### config.mk
export PLATFORM = asap7
export DESIGN_NAME = serial_add_sub
export DESIGN_NICKNAME = d
export VERILOG_FILES = /design/src/rtl/serial_arith_pkg.sv /design/src/rtl/digit_adder.sv /design/src/rtl/serial_add_sub.sv
export SDC_FILE = /design/constraint.sdc
export NUM_CORES = 1
export LEC_CHECK = 0
export BUFFER_PORTS_ARGS = -buffer_cell BUFx2_ASAP7_75t_R
export CAP_MARGIN = 20
export CORE_MARGIN = 1
export CORE_UTILIZATION = 40
export CORNER = BC
export CTS_CLUSTER_SIZE = 25
export DETAILED_ROUTE_END_ITERATION = 16
export PLACE_DENSITY_LB_ADDON = 0.2
export SLEW_MARGIN = 25
export SYNTH_ARGS = -nofsm -noshare
export SYNTH_HDL_FRONTEND = slang
export SYNTH_SLANG_ARGS = --single-unit
export TNS_END_PERCENT = 1
### constraint.sdc
# times in ps, capacitances in fF
create_clock -name clk -period 620 [get_ports clk]
set_clock_uncertainty 15 [all_clocks]
set_input_delay 31 -clock clk [delete_from_list [all_inputs] [get_ports clk]]
set_output_delay 31 -clock clk [all_outputs]
set_load 1 [all_outputs]
### src/rtl/serial_arith_pkg.sv
// Shared definitions for the digit-serial arithmetic unit.
//  - state_t : FSM state encoding (IDLE -> RUN -> DONE)
//  - clog2   : ceiling log2, used to size the digit counter
package serial_arith_pkg;

  typedef enum logic [1:0] {
    S_IDLE = 2'd0,
    S_RUN  = 2'd1,
    S_DONE = 2'd2
  } state_t;

  // Smallest r with (1 << r) >= value; returns 0 for value <= 1.
  function automatic int clog2(input int value);
    int r;
    r = 0;
    while ((32'sd1 << r) < value) begin
      r = r + 1;
    end
    return r;
  endfunction

endpackage

### src/rtl/digit_adder.sv
// Combinational DIGIT-bit ripple adder, the single arithmetic slice shared
// by every cycle of the serial operation.
// Ports:
//  a, b      in  DIGIT  addend digits
//  ci        in  1      carry in
//  s         out DIGIT  sum digit
//  co        out 1      carry out of the MSB
//  c_msb_in  out 1      carry into the MSB (signed-overflow detection)
module digit_adder
  import serial_arith_pkg::*;
#(
  parameter int DIGIT = 4
) (
  input  logic [DIGIT-1:0] a,
  input  logic [DIGIT-1:0] b,
  input  logic             ci,
  output logic [DIGIT-1:0] s,
  output logic             co,
  output logic             c_msb_in
);

  logic [DIGIT:0] full;

  // The adder chain; written as one addition so the carry vector does not
  // feed back on itself as a combinational loop in simulation.
  always_comb begin
    full = {1'b0, a} + {1'b0, b} + {{DIGIT{1'b0}}, ci};
  end

  assign s        = full[DIGIT-1:0];
  assign co       = full[DIGIT];
  // The MSB full adder computes s = a ^ b ^ cin, so cin is recovered here.
  assign c_msb_in = a[DIGIT-1] ^ b[DIGIT-1] ^ full[DIGIT-1];

endmodule

### src/rtl/serial_add_sub.sv
// Digit-serial adder/subtractor. DIGIT bits of the WIDTH-bit operands are
// added per clock through one shared digit_adder; a full operation takes
// WIDTH/DIGIT RUN cycles followed by a one-cycle done pulse.
// Ports:
//  clk    in   1      rising-edge clock
//  rst_n  in   1      asynchronous active-low reset
//  start  in   1      request, honoured only when not busy
//  sub    in   1      0: a+b+cin, 1: a-b-cin
//  a, b   in   WIDTH  operands, captured on accepted start
//  cin    in   1      carry-in (borrow-in when sub=1)
//  busy   out  1      operation in progress
//  done   out  1      one-cycle pulse, result valid
//  sum    out  WIDTH  result, held until the next accepted start
//  cout   out  1      carry out (add) / borrow out (sub)
//  ovf    out  1      signed overflow of the full-width result
module serial_add_sub
  import serial_arith_pkg::*;
#(
  parameter int WIDTH = 16,
  parameter int DIGIT = 4
) (
  input  logic             clk,
  input  logic             rst_n,
  input  logic             start,
  input  logic             sub,
  input  logic [WIDTH-1:0] a,
  input  logic [WIDTH-1:0] b,
  input  logic             cin,
  output logic             busy,
  output logic             done,
  output logic [WIDTH-1:0] sum,
  output logic             cout,
  output logic             ovf
);

  localparam int NDIG = WIDTH / DIGIT;
  localparam int CW   = (clog2(NDIG) < 1) ? 1 : clog2(NDIG);
  localparam logic [CW-1:0] LAST = CW'(NDIG - 1);

  generate
    if ((WIDTH % DIGIT) != 0) begin : g_param_check
      $error("serial_add_sub: WIDTH (%0d) must be a multiple of DIGIT (%0d)", WIDTH, DIGIT);
    end
  endgenerate

  state_t           state;
  logic [WIDTH-1:0] a_sh;      // captured A, shifted right one digit per cycle
  logic [WIDTH-1:0] b_sh;      // captured B (inverted for subtract), shifted likewise
  logic             carry;
  logic             sub_q;
  logic [CW-1:0]    cnt;

  logic [DIGIT-1:0] dsum;
  logic             dco;
  logic             dcm;
  logic [WIDTH-1:0] sum_next;

  // The low digit of each shift register is always the digit being processed.
  digit_adder #(
    .DIGIT(DIGIT)
  ) u_digit (
    .a        (a_sh[DIGIT-1:0]),
    .b        (b_sh[DIGIT-1:0]),
    .ci       (carry),
    .s        (dsum),
    .co       (dco),
    .c_msb_in (dcm)
  );

  // Result with the current digit slot overwritten in place by the new digit.
  always_comb begin
    sum_next = sum;
    for (int k = 0; k < NDIG; k++) begin
      if (cnt == CW'(k)) begin
        sum_next[k*DIGIT +: DIGIT] = dsum;
      end else begin
        sum_next[k*DIGIT +: DIGIT] = sum[k*DIGIT +: DIGIT];
      end
    end
  end

  // Control FSM, operand/carry datapath and registered outputs.
  always_ff @(posedge clk or negedge rst_n) begin
    if (!rst_n) begin
      state <= S_IDLE;
      a_sh  <= '0;
      b_sh  <= '0;
      carry <= 1'b0;
      sub_q <= 1'b0;
      cnt   <= '0;
      busy  <= 1'b0;
      done  <= 1'b0;
      sum   <= '0;
      cout  <= 1'b0;
      ovf   <= 1'b0;
    end else begin
      case (state)
        S_IDLE, S_DONE: begin
          // The done pulse lasts exactly one cycle even if a new op starts now.
          done <= 1'b0;
          if (start) begin
            // Subtraction is a + ~b + ~cin: invert B and the incoming borrow.
            a_sh  <= a;
            b_sh  <= b ^ {WIDTH{sub}};
            carry <= cin ^ sub;
            sub_q <= sub;
            cnt   <= '0;
            busy  <= 1'b1;
            state <= S_RUN;
          end else begin
            state <= S_IDLE;
          end
        end
        S_RUN: begin
          sum   <= sum_next;
          carry <= dco;
          a_sh  <= a_sh >> DIGIT;
          b_sh  <= b_sh >> DIGIT;
          cnt   <= cnt + 1'b1;
          if (cnt == LAST) begin
            busy  <= 1'b0;
            done  <= 1'b1;
            // A carry out of the inverted-B sum means "no borrow".
            cout  <= dco ^ sub_q;
            // Sign-bit carry in/out disagreement is two's-complement overflow.
            ovf   <= dco ^ dcm;
            state <= S_DONE;
          end else begin
            state <= S_RUN;
          end
        end
        default: begin
          busy  <= 1'b0;
          done  <= 1'b0;
          state <= S_IDLE;
        end
      endcase
    end
  end

endmodule
==> results of run 1 <==
[power by group through the flow]
stage | Clock (mW) | Sequential (mW) | Combinational (mW)
2_1_floorplan | 0 | 0.273 | 0.324
3_3_place_gp | 0 | 0.282 | 0.359
3_5_place_dp | 0 | 0.283 | 0.363
4_1_cts | 0.105 | 0.279 | 0.371
5_1_grt | 0.109 | 0.283 | 0.388
6_report | 0.104 | 0.279 | 0.368
[layer usage]
layer	global-route usage [%]	part of all wire, %	vias up
M1	-	-	1098
M2	14.4	38	1598
M7	0	0	-
M5	2.46	2.9	0
M3	12.6	49	143
M6	0	0	0
M4	2.54	9.8	37
[stage by stage]
step,std cells,hold WS (ps)
final,486,0.694
after global routing,486,0.104
after CTS,479,0.121
after detailed placement,433,22.7
after global placement,433,22.4
after floorplan,317,-0.903
[cells by family after synthesis]
kind of cell | Yosys count | synth area share [%]
fa+ha+maj | 5 | 2.08
compound gates | 80 | 21.7
buf+inv | 59 | 7.81
flops | 58 | 52.3
simple gates | 36 | 8.02
other cells | 1 | 0.104
xor+xnor | 21 | 8.02
[worst max-delay path, delay by kind of cell (launching register included)]
family	cells	cell delay, ps
DFF	1	72
and+or+nand+nor	2	95
buffers and inverters	2	61
AOI/OAI and AO/OA	1	23
[registers in the layout, indices dropped and copies added (netlist names)]
register / count
done: 1
ovf: 1
busy: 1
b_sh: 16
sub_q: 1
sum: 16
a_sh: 16
carry: 1
cout: 1
cnt: 2
state: 2
[cells in the final DEF (no fill, tap or decap), types with 2 or more instances in the layout]
master	n
OA21x2	14
AO221x1	3
BUFx2	104
AND2x2	3
DFFASRHQNx1	58
AO32x1	14
INVx1	45
TIEHIx1	58
XNOR2x2	19
NAND2x1	13
BUFx8	3
OAI21x1	10
AO21x1	21
NOR2x1	6
FAx1	3
OR2x2	4
AND3x1	3
OAI22x1	6
OA22x2	11
XOR2x2	2
MAJx2	2
AND2x4	2
OR4x1	2
[timing repair]
item | in CTS | in global routing
hold buffers | 31 | 7
setup endpoints to repair | 0 | 0
endpoints found under the hold margin | 21 | 7
[how the worst max path moves through the flow]
stage	endpoint	slack [ps]	cells past startpoint	start
after detailed placement	carry	355	4	state[0]
after floorplan	sum[15]	379	9	b_sh[0]
after CTS	a_sh[14]	339	5	state[0]
final	a_sh[14]	336	5	state[0]
after global routing	a_sh[14]	325	5	state[0]
after global placement	carry	357	4	state[0]
[final cells by class]
class / count / area [um^2]
Clock buffer: 14 / 1.49
Clock inverter: 1 / 0.0729
Fill cell: 550 / 48.2
Inverter: 45 / 1.97
Multi-Input combinational cell: 142 / 16.7
Sequential cell: 58 / 22.0
Tap cell: 74 / 2.16
Tie cell: 58 / 2.54
Timing Repair Buffer: 94 / 6.85
==> qor.csv, run 1 <==
stage,metric,value,unit
sta,hold_viol_final,0,
critical_path,slowest_stage,DFFASRHQNx1,
power,peakVddDrop,3.63,mV
sta,fin_crit,284,ps
sta,maxSlewViolCount,0,
global_route,grt_pass1_vias,2768,
route,drt_wl_total,765,um
floorplan,core_area,102,um^2
critical_path,crit_arrival,300,ps
critical_path,cp-start-kind,flip-flop,
logic_synthesis,yosysSeqAreaShare,52.3,%
flow_run,cap_violations,0,
route,wire_per_inst,1.57,um
placed_design,dp_hpwl,541,um
logic_synthesis,synth-seq-cells,58,
sta,rsz0062_at_grt,no,
floorplan,start_util,41.2,%
route,drtIter0Drc,87,
placed_design,place_area,49.4,um^2
clock_tree,clockBufferDepth,2,
global_route,grt_usage,6.49,%
logic_synthesis,synthCells,260,
power,internal_power,0.472,mW
floorplan,die_area,150,um^2
route,wl_m4,75,um
finish,final_area,53.8,um^2
floorplan,rows,37,
sta,fmax,3530,MHz
clock_tree,clk_pin_slew_worst_paths,22,ps
finish,area_growth_syn_to_layout,28.0,%
floorplan,die_y,12.2,um
clock_tree,cts_resized,0,
logic_synthesis,synth_flop_cell,DFFASRHQNx1,
sta,min_period_over_period,45.7,%
route,via_count,2876,
finish,fin_util,52.7,%
power,switching_share,37.2,%
clock_tree,cts_tree,done,
route,drtPass1Iterations,4,
sta,finalSetupViolCount,0,
finish,final_nets,448,
placed_design,place_congestion,0.549,
logic_synthesis,synthArstFlopShare,100,%
clock_tree,clkLatencyLatePin,45,ps
critical_path,crit_type,flip-flop to flip-flop,
logic_synthesis,yosysWarnings,1,
placed_design,pre_cts_slack,355,ps
critical_path,required,636,ps
floorplan,io_pins,57,
critical_path,critPathMaxStageDelay,72,ps
clock_tree,numCtsBuffers,9,
global_route,grt_overflow_total,0,
route,ant_nets,0,
logic_synthesis,netlist_area,42.0,um^2
critical_path,worstRegToRegCells,5,
finish,n_antenna_cell,0,
critical_path,path_max_fanout,18,
placed_design,numPortBuffers,56,
critical_path,worst_setup_path_end_kind,flip-flop,
logic_synthesis,synth_top_area_share,52.3,%
power,pwr-share-seq,37.1,%
power,p_switching,0.279,mW
route,route.detailed.drc,0,
clock_tree,clock_sinks,58,
critical_path,r2r_start,state[0],
status,status,"finished, final reports clean",
power,fin_total_pwr,0.751,mW
clock_tree,cts_setup_buffers,0,
route,drt-m2-wl,293,um
sta,relSlewSlack,36.1,%
route,wl_m3,373,um
global_route,grt_pass1_wl,1240,um
finish,drive_gt1_share,40.8,%
clock_tree,root_buffer,BUFx2,
logic_synthesis,synth.avg_cell_area,0.162,um^2
global_route,grt_max_degree,59,
logic_synthesis,synth_top_cell_by_area,DFFASRHQNx1,
logic_synthesis,synth_most_common_cell,DFFASRHQNx1,
critical_path,r2r-end,a_sh[14],
sta,setup_tns,0,ps
power,p_leak,24.3,nW
sta,tightest_slew,205,ps
route,post_drt_via_cell_ratio,5.92,
critical_path,crit_chain,INVx1 > NAND2x1 > AND2x4 > AO32x1 > BUFx2,
logic_synthesis,synth.distinct_cells,28,
power,clkPwrFrac,13.8,%
worst_hold_path,min_path_type,primary input to async pin,
floorplan,die_w,12.2,um
power,p_per_area,14000,nW/um^2
sta,layout_setup_ws,336,ps
logic_synthesis,synth_common_cells,"DFFASRHQNx1, INVx1, AO21x1",
logic_synthesis,synth_area_leaders,"DFFASRHQNx1, XNOR2x2, INVx1, AO21x1, AO32x1",
critical_path,ff2ff_setup_slack,336,ps
clock_tree,htree_levels,3,
power,combPwrFrac,49.1,%
(Power assumes the default switching activity.)
==> run 2: changes to the inputs <==
--- a/config.mk
+++ b/config.mk
@@ -5,6 +5,7 @@
 export SDC_FILE = /design/constraint.sdc
 export NUM_CORES = 1
 export LEC_CHECK = 0
+export ABC_AREA = 1
 export BUFFER_PORTS_ARGS = -buffer_cell BUFx2_ASAP7_75t_R
 export CAP_MARGIN = 20
 export CORE_MARGIN = 1
==> constraint.sdc (replaced) <==
# times in ps, capacitances in fF
create_clock -name clk -period 270 [get_ports clk]
set_clock_uncertainty 15 [all_clocks]
set_input_delay 13.5 -clock clk [delete_from_list [all_inputs] [get_ports clk]]
set_output_delay 13.5 -clock clk [all_outputs]
set_load 1 [all_outputs]
==> run 2 against run 1 <==
  * Total power is 140% higher
  * Fmax increased by 18%
  * Wire length rose by 15%
  * Largest cell class unchanged
  * Clock-buffer cell count decreased by 1
  * Largest power group unchanged
==> qor.csv, run 2 <==
stage,metric,value,unit,change
global_route,grt_usage,7.51,%,was 6.49%
critical_path,timing.critical_path.buf_inv,2,,unchanged
finish,n_antenna_cell,0,,unchanged
logic_synthesis,yosysSeqAreaShare,50.9,%,was 52.3%
clock_tree,clkLatencyLatePin,46,ps,was 45 ps
placed_design,dp_hpwl,573,um,was 541 um
global_route,grt_pass1_vias,3308,,"was 2,768"
logic_synthesis,synth_area_leaders,"DFFASRHQNx1, NOR2x1, AO221x1, INVx1, XOR2x2",,"was DFFASRHQNx1, XNOR2x2, INVx1, AO21x1, AO32x1"
finish,top_regs,"a_sh (16), b_sh (16), sum (16)",,unchanged
clock_tree,clock_sinks,58,,unchanged
logic_synthesis,synth.distinct_cells,27,,was 28
clock_tree,clk_pin_slew_worst_paths,23,ps,was 22 ps
clock_tree,root_buffer,BUFx2,,unchanged
finish,fin_util,56.5,%,was 52.7%
sta,tightest_slew,103,ps,was 205 ps
floorplan,die_w,12.4,um,was 12.2 um
logic_synthesis,netlist_area,43.2,um^2,was 42.0 um^2
clock_tree,cts_resized,0,,unchanged
critical_path,path_max_fanout,4,,was 18
critical_path,worstRegToRegCells,6,,was 5
clock_tree,hold_buffers,94,,was 31
sta,relSlewSlack,67.7,%,was 36.1%
logic_synthesis,synth_compound_area_share,18.8,%,was 21.7%
finish,drive_gt1_share,40.4,%,was 40.8%
logic_synthesis,synth_top_cell_by_area,DFFASRHQNx1,,unchanged
status,status,"finished, final reports clean",,unchanged
finish,final_common_cell,BUFx2,,unchanged
route,via_count,3334,,"was 2,876"
sta,finalSetupViolCount,0,,unchanged
flow_run,cap_violations,0,,unchanged
critical_path,cp.depth,6,,was 5
power,p_per_area,30000,nW/um^2,"was 14,000 nW/um^2"
clock_tree,cts_tree,done,,unchanged
finish,layout_common_cells,"BUFx2, INVx1, DFFASRHQNx1, TIEHIx1, NOR2x1",,"was BUFx2, DFFASRHQNx1, TIEHIx1, INVx1, AO21x1"
clock_tree,cts_setup_buffers,0,,unchanged
logic_synthesis,synth_most_common_cell,INVx1,,was DFFASRHQNx1
route,ant_nets,0,,unchanged
floorplan,rows,38,,was 37
clock_tree,numCtsBuffers,9,,unchanged
clock_tree,htree_levels,3,,unchanged
logic_synthesis,synth_common_cells,"INVx1, DFFASRHQNx1, NOR2x1",,"was DFFASRHQNx1, INVx1, AO21x1"
floorplan,die_y,12.4,um,was 12.2 um
sta,min_period_over_period,89.3,%,was 45.7%
critical_path,crit_start,b_sh[0],,was state[0]
global_route,grt_max_degree,34,,was 59
placed_design,numPortBuffers,56,,unchanged
route,drtIter0Drc,111,,was 87
finish,area_growth_syn_to_layout,38.5,%,was 28.0%
critical_path,crit_type,flip-flop to flip-flop,,unchanged
logic_synthesis,synthCells,288,,was 260
global_route,grt_pass1_wl,1470,um,was 1240 um
worst_hold_path,min_path_type,primary input to flip-flop,,was primary input to async pin
critical_path,slowest_stage,FAx1,,was DFFASRHQNx1
placed_design,place_congestion,0.534,,was 0.549
logic_synthesis,synth_flop_cell,DFFASRHQNx1,,unchanged
critical_path,worst_setup_path_end_kind,flip-flop,,unchanged
critical_path,required,287,ps,was 636 ps
route,wire_per_inst,1.52,um,was 1.57 um
logic_synthesis,synth_comb_area_leader,compound AO/OA/AOI/OAI gates,,unchanged
sta,fmax,4150,MHz,was 3530 MHz
logic_synthesis,synth_top_area_share,50.9,%,was 52.3%
route,drtPass1Iterations,4,,unchanged
sta,maxSlewViolCount,0,,unchanged
logic_synthesis,synth_xor_xnor_area_share,5.57,%,was 8.02%
critical_path,cp-start-kind,flip-flop,,unchanged
global_route,grt_overflow_total,0,,unchanged
logic_synthesis,synth-seq-cells,58,,unchanged
logic_synthesis,yosys.area_share.simple,13.9,%,was 8.02%
worst_hold_path,holdCritStartpoint,a[7],,
critical_path,crit_arrival,258,ps,was 300 ps
logic_synthesis,synthArstFlopShare,100,%,unchanged
floorplan,io_pins,57,,unchanged
sta,fin_crit,241,ps,was 284 ps
route,route.detailed.drc,0,,unchanged
floorplan,start_util,40.8,%,was 41.2%
clock_tree,clockBufferDepth,2,,unchanged
power,peakVddDrop,10.6,mV,was 3.63 mV
sta,hold_viol_final,0,,unchanged
critical_path,crit_family,adder cells,,was simple AND/OR/NAND/NOR gates
finish,final_nets,538,,was 448
power,p_leak,26.2,nW,was 24.3 nW
logic_synthesis,yosysWarnings,1,,unchanged
sta,rsz0062_at_grt,no,,unchanged
floorplan,core_area,106,um^2,was 102 um^2
logic_synthesis,synth.avg_cell_area,0.150,um^2,was 0.162 um^2
route,post_drt_via_cell_ratio,5.76,,was 5.92
floorplan,die_area,153,um^2,was 150 um^2
route,drt_wl_total,878,um,was 765 um
critical_path,ff2ff_setup_slack,29,ps,was 336 ps
sta,setup_tns,0,ps,unchanged
critical_path,critPathMaxStageDelay,82,ps,was 72 ps
worst_hold_path,whs_path_depth,5,,
critical_path,r2r_start,b_sh[0],,was state[0]
critical_path,crit_chain,INVx1 > FAx1 > INVx1 > FAx1 > NAND2x1 > OA21x2,,was INVx1 > NAND2x1 > AND2x4 > AO32x1 > BUFx2
logic_synthesis,yosys.area_share.adder,1.42,%,was 2.08%
[run 2: area by class of cell]
class                   count  area (um^2)
inverters                  64         2.83
clock inverters             3        0.248
fillers                   560         46.0
flip-flops and latches     58         22.0
multi-input cells         151         17.2
tie cells                  58         2.54
clock buffers              13         1.27
well taps                  76         2.22
repair buffers            156         11.5
[run 2: final timing paths]
check,endpoint
max in group asynchronous,b_sh[4]
worst min register to register,busy
worst max register to register,sum[5]
min in group asynchronous,a_sh[3]
worst min-delay path,a_sh[7]
worst max-delay path,sum[5]
[run 2: stage by stage]
| stage | hold WS, ps | area [um^2] | worst slack, ps | std cells | power [mW] |
|---|---|---|---|---|---|
| 2_1_floorplan | -18.4 | 45.7 | 30.0 | 345 | 1.34 |
| 3_3_place_gp | 16.8 | 51.4 | 38.8 | 469 | 1.48 |
| 3_5_place_dp | 16.9 | 51.4 | 34.9 | 469 | 1.49 |
| 4_1_cts | 0.988 | 59.8 | 28.0 | 579 | 1.80 |
| 5_1_grt | 0.418 | 59.8 | 19.7 | 579 | 1.87 |
| 6_report | 3.05 | 59.8 | 28.8 | 579 | 1.80 |
[run 2: tightest hold or removal path, delay by kind of cell]
| family | cells | cell delay [ps] |
|---|---|---|
| buffers and inverters | 4 | 47 |
| AO/OA/AOI/OAI | 1 | 17 |
[run 2: metal layers]
layer	global-route usage [%]	vias to the layer above	part of all wire, %	wire length (um)
M6	0	0	0	0
M5	3.24	0	4.9	43
M4	2.50	42	8.4	74
M2	15.7	1836	37	324
M1	-	1280	-	-
M7	0	-	0	0
M3	15.5	176	50	435
[run 2: logic make-up (layout without fill, tap and decap cells)]
logic type	Yosys count	after routing
buf+inv	78	236
compound gates	67	67
simple gates	66	66
flops	58	58
xor+xnor	15	15
fa+ha+maj	3	3
other cells	1	58
[run 2: power by group]
part | internal [mW] | switching [mW] | leakage (nW)
clock | 0.110 | 0.125 | 1.11
combinational | 0.429 | 0.512 | 18.6
sequential | 0.518 | 0.103 | 6.53
==> run 3: changes to the inputs <==
--- a/config.mk
+++ b/config.mk
@@ -5,7 +5,6 @@
 export SDC_FILE = /design/constraint.sdc
 export NUM_CORES = 1
 export LEC_CHECK = 0
-export ABC_AREA = 1
 export BUFFER_PORTS_ARGS = -buffer_cell BUFx2_ASAP7_75t_R
 export CAP_MARGIN = 20
 export CORE_MARGIN = 1
==> run 3 against run 2 <==
  * Final cell count is 5.5% lower
  * Sequential share of layout area is 0.81 points higher
  * Critical endpoint is now sum[15]
  * Non-clock buffer count is 1 lower
==> qor.csv, run 3 (synthesis results as in run 1) <==
stage,metric,value,unit,change
status,status,"finished, final reports clean",,unchanged
global_route,grt_overflow_total,0,,unchanged
critical_path,path_max_fanout,4,,unchanged
route,drtPass1Iterations,4,,unchanged
sta,finalSetupViolCount,0,,unchanged
critical_path,cp-start-kind,flip-flop,,unchanged
clock_tree,htree_levels,3,,unchanged
clock_tree,clockBufferDepth,2,,unchanged
floorplan,rows,37,,was 38
power,p_leak,27.4,nW,was 26.2 nW
floorplan,io_pins,57,,unchanged
sta,fmax,3990,MHz,was 4150 MHz
route,drt-m2-wl,312,um,was 324 um
route,wire_per_inst,1.50,um,was 1.52 um
global_route,grt_max_degree,59,,was 34
placed_design,placed_cells,437,,was 469
critical_path,slowest_stage,DFFASRHQNx1,,was FAx1
sta,rsz0062_at_grt,no,,unchanged
finish,drive_gt1_share,48.4,%,was 40.4%
finish,instances_no_fill,547,,was 579
power,fin_total_pwr,1.82,mW,was 1.80 mW
critical_path,crit_chain,INVx1 > FAx1 > INVx1 > FAx1 > FAx1 > XNOR2x2 > XNOR2x2 > OR2x2 > OA21x2,,was INVx1 > FAx1 > INVx1 > FAx1 > NAND2x1 > OA21x2
worst_hold_path,min_path_type,primary input to flip-flop,,unchanged
sta,relSlewSlack,37.8,%,was 67.7%
flow_run,cap_violations,0,,unchanged
global_route,grt_pass1_vias,3016,,"was 3,308"
critical_path,worst_setup_path_end_kind,flip-flop,,unchanged
finish,final_area,58.5,um^2,was 59.8 um^2
finish,area_growth_syn_to_layout,39.2,%,was 38.5%
clock_tree,numCtsBuffers,9,,unchanged
clock_tree,cts_tree,done,,unchanged
finish,final_common_cell,BUFx2,,unchanged
critical_path,crit_path_frequent_cell,FAx1,,
placed_design,dp_hpwl,535,um,was 573 um
placed_design,numPortBuffers,56,,unchanged
critical_path,crit_arrival,266,ps,was 258 ps
clock_tree,clkLatencyLatePin,44,ps,was 46 ps
placed_design,place_congestion,0.524,,was 0.534
route,route.detailed.drc,0,,unchanged
finish,fin_util,57.4,%,was 56.5%
route,via_count,3088,,"was 3,334"
power,clkPwrFrac,14.7,%,was 13.1%
sta,setup_tns,0,ps,unchanged
route,dr.max_layer_used,M5,,unchanged
finish,final_nets,509,,was 538
clock_tree,root_buffer,BUFx2,,unchanged
finish,regArea,22.0,um^2,unchanged
clock_tree,cts_setup_buffers,0,,unchanged
sta,min_period_over_period,92.9,%,was 89.3%
critical_path,crit_type,flip-flop to flip-flop,,unchanged
sta,fin_crit,251,ps,was 241 ps
sta,tightest_slew,199,ps,was 103 ps
route,post_drt_via_cell_ratio,5.65,,was 5.76
finish,layout_common_cells,"BUFx2, DFFASRHQNx1, TIEHIx1, INVx1, AO21x1",,"was BUFx2, INVx1, DFFASRHQNx1, TIEHIx1, NOR2x1"
floorplan,start_util,41.2,%,was 40.8%
power,p_per_area,31200,nW/um^2,"was 30,000 nW/um^2"
sta,maxSlewViolCount,0,,unchanged
finish,fill_cells,577,,was 560
critical_path,required,285,ps,was 287 ps
worst_hold_path,whs_path_depth,5,,unchanged
route,drt_wl_total,818,um,was 878 um
floorplan,die_area,150,um^2,was 153 um^2
power,peakVddDrop,10.2,mV,was 10.6 mV
global_route,grt_pass1_wl,1370,um,was 1470 um
floorplan,die_y,12.2,um,was 12.4 um
placed_design,place_area,49.8,um^2,was 51.4 um^2
finish,multi_input_area,16.7,um^2,was 17.2 um^2
clock_tree,clock_sinks,58,,unchanged
power,pwr-share-seq,34.3,%,was 34.6%
route,wl_m4,67,um,was 74 um
power,switching_share,36.1,%,was 41.2%
power,internal_power,1.17,mW,was 1.06 mW
critical_path,critPathMaxStageDelay,41,ps,was 82 ps
floorplan,core_area,102,um^2,was 106 um^2
critical_path,worstRegToRegCells,9,,was 6
global_route,grt_usage,7.12,%,was 7.51%
route,wl_m3,411,um,was 435 um
sta,hold_viol_final,0,,unchanged
finish,n_antenna_cell,0,,unchanged
power,combPwrFrac,51.0,%,was 52.4%
clock_tree,clk_pin_slew_worst_paths,21,ps,was 23 ps
route,drtIter0Drc,73,,was 111
route,ant_nets,0,,unchanged
power,p_switching,0.658,mW,was 0.739 mW
finish,top_regs,"a_sh (16), b_sh (16), sum (16)",,unchanged
floorplan,die_w,12.2,um,was 12.4 um
-- run 3: final timing paths --
kind	startpoint	end	slack, ps
worst min register to register	b_sh[10]	b_sh[10]	23
worst max-delay path	b_sh[0]	sum[15]	19
worst min-delay path	a[14]	a_sh[14]	4
min in group asynchronous	rst_n	sum[12]	9
worst max register to register	b_sh[0]	sum[15]	19
max in group asynchronous	rst_n	b_sh[0]	186
-- run 3: cell type report --
| type | instances | area share, % |
|---|---|---|
| clock buffer | 15 | 3.04 |
| inverter | 45 | 3.36 |
| multi-input combinational | 142 | 28.6 |
| sequential | 58 | 37.6 |
| tap | 74 | 3.69 |
| tie | 58 | 4.34 |
| timing repair buffer | 155 | 19.4 |
-- run 3: critical path, delay by kind of cell, from the launching register on --
kind	cells	cell delay [ps]
AO/OA/AOI/OAI	1	15
adder cells (fa/ha/maj)	3	72
flip-flops	1	41
XOR/XNOR	2	53
AND/OR/NAND/NOR	1	15
buffers and inverters	2	27
-- run 3: routing by layer --
metal / global-route usage, % / vias to the layer above
M5: 2.57 / 0
M2: 15.4 / 1676
M3: 14.3 / 156
M1: - / 1220
M6: 0 / 0
M7: 0 / -
M4: 2.70 / 36
-- run 3: timing repair --
item                                   4_1_cts  5_1_grt
gates resized for setup                      0        0
endpoints found under the hold margin       78        4
hold buffers                                93        2
-- run 3: per-stage QoR --
stage	hold WS [ps]	setup slack (ps)
6_report	4.09	19.1
2_1_floorplan	-18.4	29.1
4_1_cts	0.666	17.7
5_1_grt	0.777	10.0
3_3_place_gp	15.8	24.3
3_5_place_dp	16.0	21.6
-- run 3: power groups by stage --
stage	Sequential [mW]	Combinational (mW)	Clock [mW]
6_report	0.625	0.930	0.268
5_1_grt	0.635	0.981	0.282
4_1_cts	0.627	0.934	0.271
3_5_place_dp	0.636	0.862	0
3_3_place_gp	0.635	0.856	0
2_1_floorplan	0.626	0.745	0
